$ cat src/rtl/id_funct_decoder_pipe_pkg.sv
// Shared encodings for the ID-stage ALU FUNCT decoder: opcode, funct, SPECIAL2 and REGIMM fields.
package id_funct_decoder_pipe_pkg;

  localparam int OP_W    = 6;
  localparam int FUNCT_W = 6;
  localparam int RT_W    = 5;

  // op_def
  localparam logic [OP_W-1:0] OP_SPECIAL  = 6'h00;
  localparam logic [OP_W-1:0] OP_REGIMM   = 6'h01;
  localparam logic [OP_W-1:0] OP_J        = 6'h02;
  localparam logic [OP_W-1:0] OP_JAL      = 6'h03;
  localparam logic [OP_W-1:0] OP_BEQ      = 6'h04;
  localparam logic [OP_W-1:0] OP_BNE      = 6'h05;
  localparam logic [OP_W-1:0] OP_BLEZ     = 6'h06;
  localparam logic [OP_W-1:0] OP_BGTZ     = 6'h07;
  localparam logic [OP_W-1:0] OP_ADDI     = 6'h08;
  localparam logic [OP_W-1:0] OP_ADDIU    = 6'h09;
  localparam logic [OP_W-1:0] OP_SLTI     = 6'h0a;
  localparam logic [OP_W-1:0] OP_SLTIU    = 6'h0b;
  localparam logic [OP_W-1:0] OP_ANDI     = 6'h0c;
  localparam logic [OP_W-1:0] OP_ORI      = 6'h0d;
  localparam logic [OP_W-1:0] OP_XORI     = 6'h0e;
  localparam logic [OP_W-1:0] OP_LUI      = 6'h0f;
  localparam logic [OP_W-1:0] OP_SPECIAL2 = 6'h1c;
  localparam logic [OP_W-1:0] OP_LB       = 6'h20;
  localparam logic [OP_W-1:0] OP_LH       = 6'h21;
  localparam logic [OP_W-1:0] OP_LW       = 6'h23;
  localparam logic [OP_W-1:0] OP_LBU      = 6'h24;
  localparam logic [OP_W-1:0] OP_LHU      = 6'h25;
  localparam logic [OP_W-1:0] OP_SB       = 6'h28;
  localparam logic [OP_W-1:0] OP_SH       = 6'h29;
  localparam logic [OP_W-1:0] OP_SW       = 6'h2b;

  // funct_def
  localparam logic [FUNCT_W-1:0] FUNCT_NOP  = 6'h00;
  localparam logic [FUNCT_W-1:0] FUNCT_ADD  = 6'h20;
  localparam logic [FUNCT_W-1:0] FUNCT_ADDU = 6'h21;
  localparam logic [FUNCT_W-1:0] FUNCT_AND  = 6'h24;
  localparam logic [FUNCT_W-1:0] FUNCT_OR   = 6'h25;
  localparam logic [FUNCT_W-1:0] FUNCT_XOR  = 6'h26;
  localparam logic [FUNCT_W-1:0] FUNCT_SLT  = 6'h2a;
  localparam logic [FUNCT_W-1:0] FUNCT_SLTU = 6'h2b;

  localparam logic [FUNCT_W-1:0] FUNCT2_MUL = 6'h02;
  localparam logic [FUNCT_W-1:0] FUNCT2_CLZ = 6'h20;
  localparam logic [FUNCT_W-1:0] FUNCT2_CLO = 6'h21;

  // regimm_def
  localparam logic [RT_W-1:0] RT_BLTZ   = 5'h00;
  localparam logic [RT_W-1:0] RT_BGEZ   = 5'h01;
  localparam logic [RT_W-1:0] RT_BLTZAL = 5'h10;
  localparam logic [RT_W-1:0] RT_BGEZAL = 5'h11;

endpackage

$ cat src/rtl/funct_lane_dec.sv
// Single-lane combinational decode of op/funct/rt into the ALU FUNCT code and reserved flag.
module funct_lane_dec
  import id_funct_decoder_pipe_pkg::*;
#(
  parameter int EN_SPECIAL2    = 1,
  parameter int EN_REGIMM_LINK = 1
) (
  input  logic               lane_en,
  input  logic [OP_W-1:0]    op,
  input  logic [FUNCT_W-1:0] funct_in,
  input  logic [RT_W-1:0]    rt,
  output logic [FUNCT_W-1:0] funct,
  output logic               ri
);

  always_comb begin
    funct = FUNCT_NOP;
    ri    = 1'b0;
    if (lane_en) begin
      case (op)
        OP_SPECIAL: funct = funct_in;
        OP_SPECIAL2: begin
          if (EN_SPECIAL2 != 0) begin
            case (funct_in)
              FUNCT2_MUL: funct = FUNCT2_MUL;
              FUNCT2_CLZ: funct = FUNCT2_CLZ;
              FUNCT2_CLO: funct = FUNCT2_CLO;
              default:    ri = 1'b1;
            endcase
          end else begin
            ri = 1'b1;
          end
        end
        OP_ORI, OP_LUI, OP_JAL: funct = FUNCT_OR;
        OP_ANDI:                funct = FUNCT_AND;
        OP_XORI:                funct = FUNCT_XOR;
        OP_LB, OP_LBU, OP_LH, OP_LHU, OP_LW,
        OP_SB, OP_SH, OP_SW, OP_ADDI:  funct = FUNCT_ADD;
        OP_ADDIU:               funct = FUNCT_ADDU;
        OP_SLTI:                funct = FUNCT_SLT;
        OP_SLTIU:               funct = FUNCT_SLTU;
        OP_REGIMM: begin
          case (rt)
            // Linking branches write the return address through the ALU OR path.
            RT_BLTZAL, RT_BGEZAL: funct = (EN_REGIMM_LINK != 0) ? FUNCT_OR : FUNCT_NOP;
            RT_BLTZ, RT_BGEZ:     funct = FUNCT_NOP;
            default:              ri = 1'b1;
          endcase
        end
        OP_BEQ, OP_BNE, OP_BLEZ, OP_BGTZ, OP_J: funct = FUNCT_NOP;
        default: ri = 1'b1;
      endcase
    end
  end

endmodule

$ cat src/rtl/id_funct_decoder_pipe.sv
// Multi-lane ALU FUNCT decoder with a registered valid/ready output and one-entry skid buffer.
module id_funct_decoder_pipe
  import id_funct_decoder_pipe_pkg::*;
#(
  parameter int LANES          = 1,
  parameter int EN_SPECIAL2    = 1,
  parameter int EN_REGIMM_LINK = 1
) (
  input  logic                     clk,
  input  logic                     rst_n,
  input  logic                     flush,
  input  logic                     in_valid,
  output logic                     in_ready,
  input  logic [LANES-1:0]         in_lane_en,
  input  logic [LANES*OP_W-1:0]    op,
  input  logic [LANES*FUNCT_W-1:0] funct_in,
  input  logic [LANES*RT_W-1:0]    rt,
  output logic                     out_valid,
  input  logic                     out_ready,
  output logic [LANES*FUNCT_W-1:0] funct,
  output logic [LANES-1:0]         ri,
  output logic [LANES-1:0]         out_lane_en
);

  // Stage p0: combinational per-lane decode
  logic [LANES*FUNCT_W-1:0] funct_p0;
  logic [LANES-1:0]         ri_p0;

  for (genvar i = 0; i < LANES; i++) begin : g_lane
    funct_lane_dec #(
      .EN_SPECIAL2   (EN_SPECIAL2),
      .EN_REGIMM_LINK(EN_REGIMM_LINK)
    ) u_dec (
      .lane_en (in_lane_en[i]),
      .op      (op[i*OP_W +: OP_W]),
      .funct_in(funct_in[i*FUNCT_W +: FUNCT_W]),
      .rt      (rt[i*RT_W +: RT_W]),
      .funct   (funct_p0[i*FUNCT_W +: FUNCT_W]),
      .ri      (ri_p0[i])
    );
  end

  // Stage p1: output register plus skid entry
  logic [LANES*FUNCT_W-1:0] funct_p1, funct_skd;
  logic [LANES-1:0]         ri_p1, ri_skd, len_p1, len_skd;
  logic                     vld_p1, skid_full;

  always_ff @(posedge clk or negedge rst_n) begin
    if (!rst_n) begin
      vld_p1    <= 1'b0;
      skid_full <= 1'b0;
      funct_p1  <= '0;
      ri_p1     <= '0;
      len_p1    <= '0;
      funct_skd <= '0;
      ri_skd    <= '0;
      len_skd   <= '0;
    end else if (flush) begin
      vld_p1    <= 1'b0;
      skid_full <= 1'b0;
    end else if (!vld_p1 || out_ready) begin
      // Output slot frees up: the skid has priority since it is older; the
      // input is only accepted here when the skid was already empty.
      if (skid_full) begin
        funct_p1  <= funct_skd;
        ri_p1     <= ri_skd;
        len_p1    <= len_skd;
        vld_p1    <= 1'b1;
        skid_full <= 1'b0;
      end else if (in_valid) begin
        funct_p1 <= funct_p0;
        ri_p1    <= ri_p0;
        len_p1   <= in_lane_en;
        vld_p1   <= 1'b1;
      end else begin
        vld_p1 <= 1'b0;
      end
    end else if (in_valid && !skid_full) begin
      funct_skd <= funct_p0;
      ri_skd    <= ri_p0;
      len_skd   <= in_lane_en;
      skid_full <= 1'b1;
    end
  end

  assign in_ready    = !skid_full;
  assign out_valid   = vld_p1;
  assign funct       = funct_p1;
  assign ri          = ri_p1;
  assign out_lane_en = len_p1;

endmodule

$ cat config.mk
export PLATFORM = ihp-sg13g2
export DESIGN_NAME = id_funct_decoder_pipe
export DESIGN_NICKNAME = d
export VERILOG_FILES = /design/src/rtl/id_funct_decoder_pipe_pkg.sv /design/src/rtl/funct_lane_dec.sv /design/src/rtl/id_funct_decoder_pipe.sv
export SDC_FILE = /design/constraint.sdc
export NUM_CORES = 1
export LEC_CHECK = 0
export ABC_AREA = 1
export BUFFER_PORTS_ARGS = -buffer_cell sg13g2_buf_2
export CAP_MARGIN = 20
export CORE_MARGIN = 20
export CORE_UTILIZATION = 35
export CTS_BUF_LIST = sg13g2_buf_8
export CTS_CLUSTER_SIZE = 4
export DETAILED_ROUTE_END_ITERATION = 7
export MAX_ROUTING_LAYER = Metal4
export PLACE_DENSITY = 0.54
export SETUP_SLACK_MARGIN = 0.05
export SYNTH_ARGS = -nofsm -noshare
export SYNTH_HDL_FRONTEND = slang
export SYNTH_SLANG_ARGS = --single-unit
$ cat constraint.sdc
create_clock -name clk -period 2.7 [get_ports clk]
set_input_delay 0.27 -clock clk [delete_from_list [all_inputs] [get_ports clk]]
set_output_delay 0.27 -clock clk [all_outputs]
set_load 0.02 [all_outputs]
# ---- After elaboration in Yosys (flattened, before gate mapping)
# Index checks and enable logic that the tools add are counted.
dict set report totals {
  regBits 18
  inputBits 23
  output_inout_bits 10
  word_cells 78
}
dict set report classes {
  n_eq_ne 30
  muxes 21
  bitwise_logic 2
  reduce_logical 17
}
# cell n
set op_table {}
lappend op_table {{$eq 6x6->1 const B} 10}
lappend op_table {{$pmux 6 s10} 1}
lappend op_table {{$eq 6x4->1 const B} 8}
lappend op_table {{$eq 6x3->1 const B} 4}
lappend op_table {{$mux 6} 4}
lappend op_table {{$reduce_or 23->1} 1}
lappend op_table {{$eq 6x2->1 const B} 3}
lappend op_table {{$pmux 6 s3} 1}
lappend op_table {{$mux 1} 14}
lappend op_table {{$eq 5x5->1 const B} 2}
lappend op_table {{$reduce_or 9->1} 1}
lappend op_table {{$eq 6x1->1 const B} 1}
lappend op_table {{$eq 6x5->1 const B} 1}
lappend op_table {{$logic_not 6->1} 1}
lappend op_table {{$reduce_and 3->1} 2}
lappend op_table {{$reduce_or 3->1} 2}
lappend op_table {{$eq 5x1->1 const B} 1}
lappend op_table {{$logic_not 5->1} 1}
lappend op_table {{$reduce_bool 2->1} 2}
lappend op_table {{$reduce_or 4->1} 1}
lappend op_table {{$pmux 1 s3} 1}
lappend op_table {{$reduce_bool 3->1} 1}
lappend op_table {{$logic_not 1->1} 2}
lappend op_table {{$not 1->1} 2}
lappend op_table {{3 further kinds} 3}

# ---- Logic depth before layout (Yosys ltp)
# Gate-level depths: netlist of the first run.
dict set report logic_depth {
  depth_word 7
  ltp_mapped 12
  depth_no_buf 12
}

# ---- Hierarchy
# A second synthesis of the first run with hierarchy kept.
dict set report unflattened {
  hier_cells 191
  hier_area_um2 2311.5
}
# module instances cells_each area_each_um2 seq_area_each_um2
set modules_own_cells {}
lappend modules_own_cells {id_funct_decoder_pipe 1 106 1582.2 881.8}
lappend modules_own_cells {funct_lane_dec 1 85 729.4 0.0}

# ---- Worst setup path before layout of the first run
# Ideal clock, no wire load.
dict set report synth_path {
  path_kind {input -> register}
  start {input flush}
  end {register funct_skd[2]}
  setup_time_ps 122
  arrival_time_ps 853
  t_required_ps 2578
  path_slack_ps 1725
  cell_stages 4
  path_buffers 0
  path_cell_list {inv_1 > nand3b_1 > nor3_2 > mux2_1}
}
dict set report synth_between {
  elab_chain_cells 2
}
# item line
set synth_rtl {}
lappend synth_rtl {{start, declared} id_funct_decoder_pipe.sv:11} ;# input logic flush,
lappend synth_rtl {{$not 1->1 (no source line)} -}
lappend synth_rtl {{$reduce_and 3->1 (no source line)} -}
lappend synth_rtl {{end signal, assigned} id_funct_decoder_pipe.sv:79} ;# funct_skd <= funct_p0;
lappend synth_rtl {{end, declared} id_funct_decoder_pipe.sv:44} ;# logic [LANES*FUNCT_W-1:0] funct_p1, funct_skd;
# No other way between the ends.
# A chain may end at the register's enable or synchronous reset.

# ---- Worst setup path after layout of the first run
dict set report layout_path {
  start {input flush}
  end {register funct_skd[1]}
}
# The elaborated chain is that of the path after synthesis.

==> results of run 1 <==
-- worst max-delay path: stages --
cell,delay (ns)
buf_2,0.06
inv_1,0.03
nand3b_1,0.17
nor3_2,0.25
inv_4,0.06
buf_1,0.13
o21ai_1,0.11
-- flip-flops by register name, summed over array words and instances, names as in the netlist --
name,flops
out_valid,1
len_skd,1
out_lane_en,1
ri_skd,1
funct,6
ri,1
funct_skd,6
skid_full,1
-- how the worst min path moves through the flow --
stage	end	depth (start not counted)	slack [ns]
2_1_floorplan	funct_skd[5]$_DFFE_PN0P_	2	0.27
3_3_place_gp	len_skd$_DFFE_PN0P_	2	0.28
3_5_place_dp	funct_skd[5]$_DFFE_PN0P_	2	0.28
4_1_cts	funct_skd[5]$_DFFE_PN0P_	2	0.29
5_1_grt	funct[1]$_DFFE_PN0P_	2	0.32
6_report	funct_skd[0]$_DFFE_PN0P_	2	0.29
-- placed cells by master, fill, tap and decap left out, types with 2 or more instances in the layout --
cell type  synthesis  routed
mux2_1             4       4
nand2_2           10      10
buf_8              2       5
nand2_1           41      41
nor2_1            13      13
nand3_1            4       4
buf_2              1      31
nand2b_1           4       4
nor3_1             3       3
dfrbpq_1          18      18
inv_1             16      18
a21oi_1            9       9
nor2_2             2       2
buf_1              0       6
nor2b_1            4       4
nand3b_1           2       2
o21ai_1           13      13
a22oi_1            2       2
-- final cells by class --
cell class | instances | area, sq um | share of cell area (%)
Timing Repair Buffer | 37 | 325 | 13.1
Inverter | 18 | 105 | 4.25
Clock buffer | 5 | 118 | 4.77
Sequential cell | 18 | 882 | 35.6
Clock inverter | 2 | 10.9 | 0.440
Multi-Input combinational cell | 115 | 1030 | 41.8
-- cells by family (layout without fill, tap and decap cells) --
family / count (synthesis) / count (layout)
AND/OR/NAND/NOR: 86 / 86
flip-flops: 18 / 18
multiplexers: 4 / 4
buffers and inverters: 21 / 62
AO/OA/AOI/OAI: 25 / 25
-- report_power, final --
part	switching [W]	total [W]	internal (W)
combinational	0.0000484	0.0000847	0.0000363
clock	0.0000721	0.000211	0.000138
sequential	0.00000820	0.000405	0.000397
-- layer usage --
layer   track usage, %  vias to the layer above  share of wire [%]
Metal1               -                      586                  -
Metal2            10.2                      450                 55
Metal3            7.04                        2                 44
Metal4               0                        0               0.13
Metal5               -                        -                  0
-- through the flow --
step / utilization [%] / hold slack [ns] / power [W] / cells
final: 44.9 / 0.292 / 0.000700 / 195
after global routing: 44.9 / 0.316 / 0.000725 / 195
after CTS: 44.9 / 0.291 / 0.000705 / 195
after detailed placement: 42.5 / 0.283 / 0.000494 / 188
after global placement: 42.5 / 0.280 / 0.000492 / 188
after floorplan: - / 0.267 / 0.000455 / 154
==> results.sh, run 1 <==
export IMPL_r2r_end="funct_skd[1]$_DFFE_PN0P_"
export IMPL_synthCells=154
export IMPL_max_slew_margin_pct=90.0
export IMPL_drtPass1Iterations=4
export IMPL_cts_resized=0
export IMPL_cts_made_buffers=5
export IMPL_synth_nets=177
export IMPL_setup_slack_ns=1.61
export IMPL_cap_violations=0
export IMPL_worst_pin_slew_ns=0.252
export IMPL_place_ws_ns=1.46
export IMPL_place_area_sq_um=2350
export IMPL_crit_start="flush"
export IMPL_post_route_period_util_pct=40.3
export IMPL_num_antenna_cells=0
export IMPL_critPathRequiredTime_ns=2.71
export IMPL_yosysTopAreaCell="dfrbpq_1"
export IMPL_num_vias=1038
export IMPL_hpwl_microns=3310
export IMPL_area_delta_synth_final_pct=19.1
export IMPL_grt_antenna_before_repair=0
export IMPL_grt_setup_unrepaired="no"
export IMPL_netlist_area_sq_um=2080
export IMPL_r2r_slack_ns=1.65
export IMPL_yosysUniqueCellTypes=23
export IMPL_gp_congestion=0.622
export IMPL_skew_ns=0.00214
export IMPL_track_usage_pct=5.88
export IMPL_max_freq_ghz=0.919
export IMPL_dieArea_sq_um=13700
export IMPL_tritoncts="done"
export IMPL_grt_pass1_vias=1168
export IMPL_synth_most_common_cell="nand2_1"
export IMPL_outcome="finished clean"
export IMPL_min_period_ns=1.09
export IMPL_cts_hold_buffers=0
export IMPL_min_from="funct_skd[0]$_DFFE_PN0P_"
export IMPL_rows=19
export IMPL_nFillCells=353
export IMPL_yosys_warnings=1
export IMPL_stdcell_area_sq_um=2470
export IMPL_crit_path_end_kind="register"
export IMPL_synth_mux_area_share_pct=3.49
export IMPL_synthTopCellsByCount="nand2_1 (41), dfrbpq_1 (18), inv_1 (16)"
export IMPL_ctsHtreeMaxLevel=2
export IMPL_start_kind="primary input"
export IMPL_cp_max_fo=7
export IMPL_drtIter0Drc=41
export IMPL_worstRegToRegCells=5
export IMPL_nets=218
export IMPL_wl_metal4_microns=5
export IMPL_grt_pass1_wl_microns=6570
export IMPL_wl_microns=3900
export IMPL_leakage_nw=201
export IMPL_gr_total_overflow=0
export IMPL_slew_viol_final=0
export IMPL_arrival_ns=1.09
export IMPL_tap_cells=0
export IMPL_drive_gt1_share_pct=27.2
export IMPL_synth_comb_area_leader="simple AND/OR/NAND/NOR gates"
export IMPL_wl_metal3_microns=1730
export IMPL_worst_hold_path_type="register to register"
export IMPL_ys_ff_latch=18
export IMPL_wl_metal2_microns=2160
export IMPL_r2r_start="out_valid$_DFFE_PN0P_"
export IMPL_clk_pin_slew_ns=0.03
export IMPL_cts_root_buffer="buf_8"
export IMPL_clk_latency_ns=0.14
export IMPL_synth_top_area_share_pct=42.4
export IMPL_initial_core_util_pct=37.7
export IMPL_grt_max_degree=9
export IMPL_core_area_sq_um=5520
export IMPL_routedWlPerCell_microns=20.0
export IMPL_vias_per_cell=5.32
export IMPL_synth_compound_area_share_pct=11.4
export IMPL_drc=0
export IMPL_die_height_microns=117
export IMPL_die_x_microns=117
export IMPL_synthTopCellsByArea="dfrbpq_1 (42%), nand2_1 (14%), o21ai_1 (5.7%), nand2_2 (5.2%), nor2_1 (4.5%)"
export IMPL_ios=33
export IMPL_drv_fanout=0
export IMPL_synthSimpleGateAreaFrac_pct=34.9
export IMPL_setup_viol=0
export IMPL_crit_type="primary input to register"
export IMPL_tns_ns=0
export IMPL_hold_viol_final=0
export IMPL_portBuffers=31
export IMPL_synthXorXnorAreaFrac_pct=0
export IMPL_avgSynthCellArea_sq_um=13.5
export IMPL_clock_sinks=18
export IMPL_power_density_nw_per_um2=283
export IMPL_irDropWorstVdd_mv=2.77
export IMPL_ys_seq_area_share_pct=42.4
export IMPL_ys_flop_type="dfrbpq_1"
export IMPL_cts_max_path_buffers=2
export IMPL_postCtsSetupRepairBufs=0
export IMPL_antenna_left=0
export IMPL_endpoint="funct_skd[1]$_DFFE_PN0P_"
No activity file was read; power rests on OpenSTA's default activity.
==> run 2: changes to the inputs <==
Settings changed: PLACE_DENSITY 0.54 to 0.57.
Clock period 2.7 ns to 1 ns, I/O delays scaled along.
==> run 2 against run 1 <==
Via count up 2.4%. First-iteration DRC count up 4.9%. Clock skew shrank 0.0013 ns. Critical endpoint is now funct_skd[4]$_DFFE_PN0P_. Combinational power grew to 2.8 times the previous value. Total power rose to 2.7 times the previous value.
==> results.sh, run 2 (synthesis results as in run 1) <==
export IMPL_skew_ns=0.000885
export IMPL_final_common_cell="nand2_1"
export IMPL_drc=0
export IMPL_cts_hold_buffers=0
export IMPL_dp_cells=193
export IMPL_cap_violations=0
export IMPL_irDropWorstVdd_mv=7.61
export IMPL_ios=33
export IMPL_cts_made_buffers=5
export IMPL_grt_pass1_vias=1138
export IMPL_hpwl_microns=3290
export IMPL_area_delta_synth_final_pct=24.2
export IMPL_portBuffers=31
export IMPL_max_freq_ghz=1.12
export IMPL_nFillCells=351
export IMPL_rows=19
export IMPL_nets=229
export IMPL_initial_core_util_pct=37.7
export IMPL_crit_type="register to register"
export IMPL_start_kind="register"
export IMPL_hold_viol_final=0
export IMPL_die_height_microns=117
export IMPL_num_antenna_cells=0
export IMPL_tns_ns=0
export IMPL_worst_pin_slew_ns=0.196
export IMPL_ctsHtreeMaxLevel=2
export IMPL_cts_max_path_buffers=2
export IMPL_clock_sinks=18
export IMPL_die_x_microns=117
export IMPL_antenna_left=0
export IMPL_outcome="finished clean"
export IMPL_cp_max_fo=4
export IMPL_max_slew_margin_pct=92.2
export IMPL_clk_pin_slew_ns=0.02
export IMPL_grt_max_degree=9
export IMPL_multi_input_area_sq_um=1040
export IMPL_num_vias=1063
export IMPL_vias_per_cell=5.16
export IMPL_tap_cells=0
export IMPL_gr_total_overflow=0
export IMPL_clk_latency_ns=0.14
export IMPL_core_area_sq_um=5520
export IMPL_post_route_period_util_pct=89.7
export IMPL_setup_viol=0
export IMPL_drtPass1Iterations=4
export IMPL_r2r_slack_ns=0.10
export IMPL_seq_area_sq_um=882
export IMPL_worst_hold_path_type="primary input to asynchronous set/reset pin"
export IMPL_track_usage_pct=5.84
export IMPL_dieArea_sq_um=13700
export IMPL_gp_congestion=0.633
export IMPL_drive_gt1_share_pct=28.2
export IMPL_grt_antenna_before_repair=0
export IMPL_tritoncts="done"
export IMPL_grt_pass1_wl_microns=6590
export IMPL_leakage_nw=195
export IMPL_drv_fanout=0
export IMPL_slew_viol_final=0
export IMPL_cts_root_buffer="buf_8"
export IMPL_wl_microns=4000
export IMPL_grt_setup_unrepaired="yes"
export IMPL_power_density_nw_per_um2=735
export IMPL_min_period_ns=0.897
export IMPL_routedWlPerCell_microns=19.4
export IMPL_crit_path_end_kind="register"
export IMPL_drtIter0Drc=43
export IMPL_arrival_ns=0.92
export IMPL_critPathRequiredTime_ns=1.02
export IMPL_layout_common_cells="nand2_1 (41), buf_2 (34), inv_1 (18), dfrbpq_1 (18)"
export IMPL_fin_cells=206
run 2: changes by cell type in the layout (fill, tap and decap cells not counted):
cell    delta
nor2_1     -1
buf_8      +1
buf_2      +3
nor2_2     +1
buf_1      +7
run 2: where the power goes:
| group | internal [W] | switching, W |
|---|---|---|
| clock network | 0.000373 | 0.000192 |
| logic | 0.000105 | 0.000133 |
| registers | 0.00107 | 0.0000218 |
| total | 0.00155 | 0.000348 |
run 2: worst max-delay path, cell delays in order (launching register included):
cell and delay, ns:
dfrbpq_1 0.18, nand3b_1 0.12, nor3_2 0.21, buf_1 0.13, mux2_1 0.15
run 2: metrics by stage:
stage                     util (%)  setup WS (ns)  hold slack, ns  power, W  cell area, sq um
after floorplan                  -         0.0699           0.197   0.00123              2080
final                         46.8          0.103           0.180   0.00190              2580
after CTS                     45.6         0.0525           0.179   0.00191              2510
after global placement        43.3         0.0240           0.282   0.00133              2390
after detailed placement      43.3         0.0204           0.287   0.00134              2390
after global routing          46.8         0.0279           0.185   0.00197              2580
run 2: path summary, 6_finish.rpt:
path,startpoint,endpoint,cells past startpoint
min in group clk,in_valid,skid_full$_DFFE_PN0P_,3
setup reg to reg,out_valid$_DFFE_PN0P_,funct_skd[4]$_DFFE_PN0P_,4
setup / recovery,out_valid$_DFFE_PN0P_,funct_skd[4]$_DFFE_PN0P_,4
max in group asynchronous,rst_n,funct[5]$_DFFE_PN0P_,2
hold reg to reg,len_skd$_DFFE_PN0P_,len_skd$_DFFE_PN0P_,2
hold / removal,rst_n,out_valid$_DFFE_PN0P_,1
run 2: layout make-up:
cell class,instances,area share [%]
Clock inverter,2,0.422
Timing Repair Buffer,48,16.5
Inverter,18,4.08
Clock buffer,5,4.57
Sequential cell,18,34.2
Multi-Input combinational cell,115,40.2
run 2: layer usage:
layer | vias up | GRT usage, % | routed length (microns)
Metal5 | - | - | 0
Metal4 | 0 | 0 | 15
Metal1 | 607 | - | -
Metal2 | 447 | 10.7 | 2270
Metal3 | 9 | 6.55 | 1720
run 2: timing repair:
| action | in CTS | in global routing |
|---|---|---|
| setup buffers | 0 | 6 |
| gates resized for setup | 0 | 4 |
| setup endpoints to repair | 0 | 4 |
==> run 3: changes to the inputs <==
Settings changed: PLACE_DENSITY 0.57 to 0.54.
Clock period 1 ns to 0.95 ns, I/O delays scaled along.
==> run 3 against run 2 <==
Global-route usage grew 0.21 points. Maximum frequency grew 2.4%. Largest power group unchanged. Largest cell class unchanged. Non-clock buffer count grew 10. Clock skew grew 0.0015 ns.
==> results.sh, run 3 (synthesis results as in run 1) <==
export IMPL_internal_power_w=0.00165
export IMPL_routedWlPerCell_microns=19.1
export IMPL_area_delta_synth_final_pct=32.1
export IMPL_ios=33
export IMPL_setup_viol=0
export IMPL_gr_total_overflow=0
export IMPL_slew_viol_final=0
export IMPL_ctsHtreeMaxLevel=2
export IMPL_tap_cells=0
export IMPL_tritoncts="done"
export IMPL_post_route_period_util_pct=92.2
export IMPL_clock_sinks=18
export IMPL_layout_common_cells="nand2_1 (39), buf_2 (33), buf_1 (20), inv_1 (17), dfrbpq_1 (16)"
export IMPL_comb_power_share_pct=13.4
export IMPL_r2r_end="funct_skd[4]$_DFFE_PN0P_"
export IMPL_crit_path_end_kind="register"
export IMPL_clk_latency_ns=0.14
export IMPL_crit_type="register to register"
export IMPL_initial_core_util_pct=37.7
export IMPL_cts_made_buffers=5
export IMPL_max_slew_margin_pct=93.0
export IMPL_min_period_ns=0.875
export IMPL_cp_cell_sequence="nand3b_1 -> nor3_2 -> buf_8 -> buf_1 -> mux2_1"
export IMPL_power_density_nw_per_um2=739
export IMPL_drtPass1Iterations=3
export IMPL_cap_violations=0
export IMPL_drv_fanout=0
export IMPL_arrival_ns=0.90
export IMPL_hpwl_microns=3470
export IMPL_core_area_sq_um=5520
export IMPL_vias_per_cell=4.91
export IMPL_die_x_microns=117
export IMPL_die_height_microns=117
export IMPL_nFillCells=335
export IMPL_switching_share_pct=18.6
export IMPL_leakage_nw=189
export IMPL_slowest_stage="dfrbpq_2"
export IMPL_r2r_slack_ns=0.07
export IMPL_drive_gt1_share_pct=31.0
export IMPL_num_antenna_cells=0
export IMPL_gp_congestion=0.611
export IMPL_max_freq_ghz=1.14
export IMPL_place_area_sq_um=2470
export IMPL_dieArea_sq_um=13700
export IMPL_nets=239
export IMPL_cts_root_buffer="buf_8"
export IMPL_seq_area_sq_um=885
export IMPL_cp_max_fo=4
export IMPL_pwr_share_clk_pct=29.7
export IMPL_endpoint="funct_skd[4]$_DFFE_PN0P_"
export IMPL_grt_setup_unrepaired="yes"
export IMPL_grt_max_degree=9
export IMPL_cts_max_path_buffers=2
export IMPL_r2r_start="out_valid$_DFFE_PN0P_"
export IMPL_hold_viol_final=0
export IMPL_cts_hold_buffers=0
export IMPL_rows=19
export IMPL_worst_pin_slew_ns=0.176
export IMPL_final_common_cell="nand2_1"
export IMPL_switching_power_w=0.000377
export IMPL_critPathRequiredTime_ns=0.97
export IMPL_power_w=0.00203
export IMPL_max_stage_delay_ns=0.18
export IMPL_holdWs_ns=0.176
export IMPL_num_vias=1060
export IMPL_portBuffers=31
export IMPL_worstRegToRegCells=5
export IMPL_start_kind="register"
export IMPL_stdcell_area_sq_um=2740
export IMPL_tns_ns=0
export IMPL_grt_pass1_vias=1169
export IMPL_outcome="finished clean"
export IMPL_clk_pin_slew_ns=0.03
export IMPL_worst_hold_path_type="primary input to asynchronous set/reset pin"
export IMPL_p_seq_share_pct=56.9
export IMPL_antenna_left=0
export IMPL_grt_antenna_before_repair=0
export IMPL_multi_input_area_sq_um=1050
export IMPL_wl_microns=4140
export IMPL_grt_pass1_wl_microns=6770
export IMPL_drtIter0Drc=14
export IMPL_crit_start="out_valid$_DFFE_PN0P_"
export IMPL_skew_ns=0.00237
export IMPL_track_usage_pct=6.05
export IMPL_irDropWorstVdd_mv=10.0
export IMPL_drc=0
run 3: layer usage:
metal,GRT usage (%),vias up,wire [microns]
Metal1,-,628,-
Metal2,11.4,430,2460
Metal3,6.55,2,1660
Metal4,0,0,23
Metal5,-,-,0
run 3: worst max-delay path: cells and delay by family (launching register included):
family        cells  cell delay [ns]
simple gates      2             0.25
mux               1             0.15
buf+inv           2             0.18
flops             1             0.18
run 3: worst min-delay path by stage:
stage                                    from                     to  slack, ns  cells after the start
after global routing                 in_valid  skid_full$_DFFE_PN0P_       0.17                      3
after detailed placement  len_skd$_DFFE_PN0P_    len_skd$_DFFE_PN0P_       0.28                      2
after floorplan                         rst_n   funct[0]$_DFFE_PN0P_       0.19                      0
final                                   rst_n   funct[5]$_DFFE_PN0P_       0.18                      1
after CTS                            in_valid  skid_full$_DFFE_PN0P_       0.17                      3
after global placement    len_skd$_DFFE_PN0P_    len_skd$_DFFE_PN0P_       0.28                      2
run 3: cell type report:
type | instances | share of cell area (%)
multi-input cells | 115 | 38.4
clock buffers | 5 | 4.30
inverters | 18 | 4.17
repair buffers | 58 | 20.5
clock inverters | 2 | 0.397
flip-flops and latches | 18 | 32.3
run 3: repair_timing:
item,in CTS,in global routing
gates resized for setup,1,13
cloned,0,0
setup buffers,1,6
hold endpoints to repair,0,0
setup endpoints to repair,4,10
pin swaps,1,9
run 3: metrics by stage:
stage	worst slack (ns)	util, %	instances
finish	0.0745	49.7	216
CTS	0.0511	47.5	210
global placement	-0.0341	44.7	202
global route	0.0340	49.7	216
detailed placement	-0.0322	44.7	202
floorplan	0.0369	-	154
run 3: power groups by stage:
stage                     clock network [W]  logic (W)  registers, W
after floorplan                           0   0.000111       0.00118
after global placement                    0   0.000255       0.00116
after detailed placement                  0   0.000259       0.00116
after CTS                          0.000610   0.000262       0.00115
after global routing               0.000632   0.000301       0.00116
final                              0.000602   0.000272       0.00115
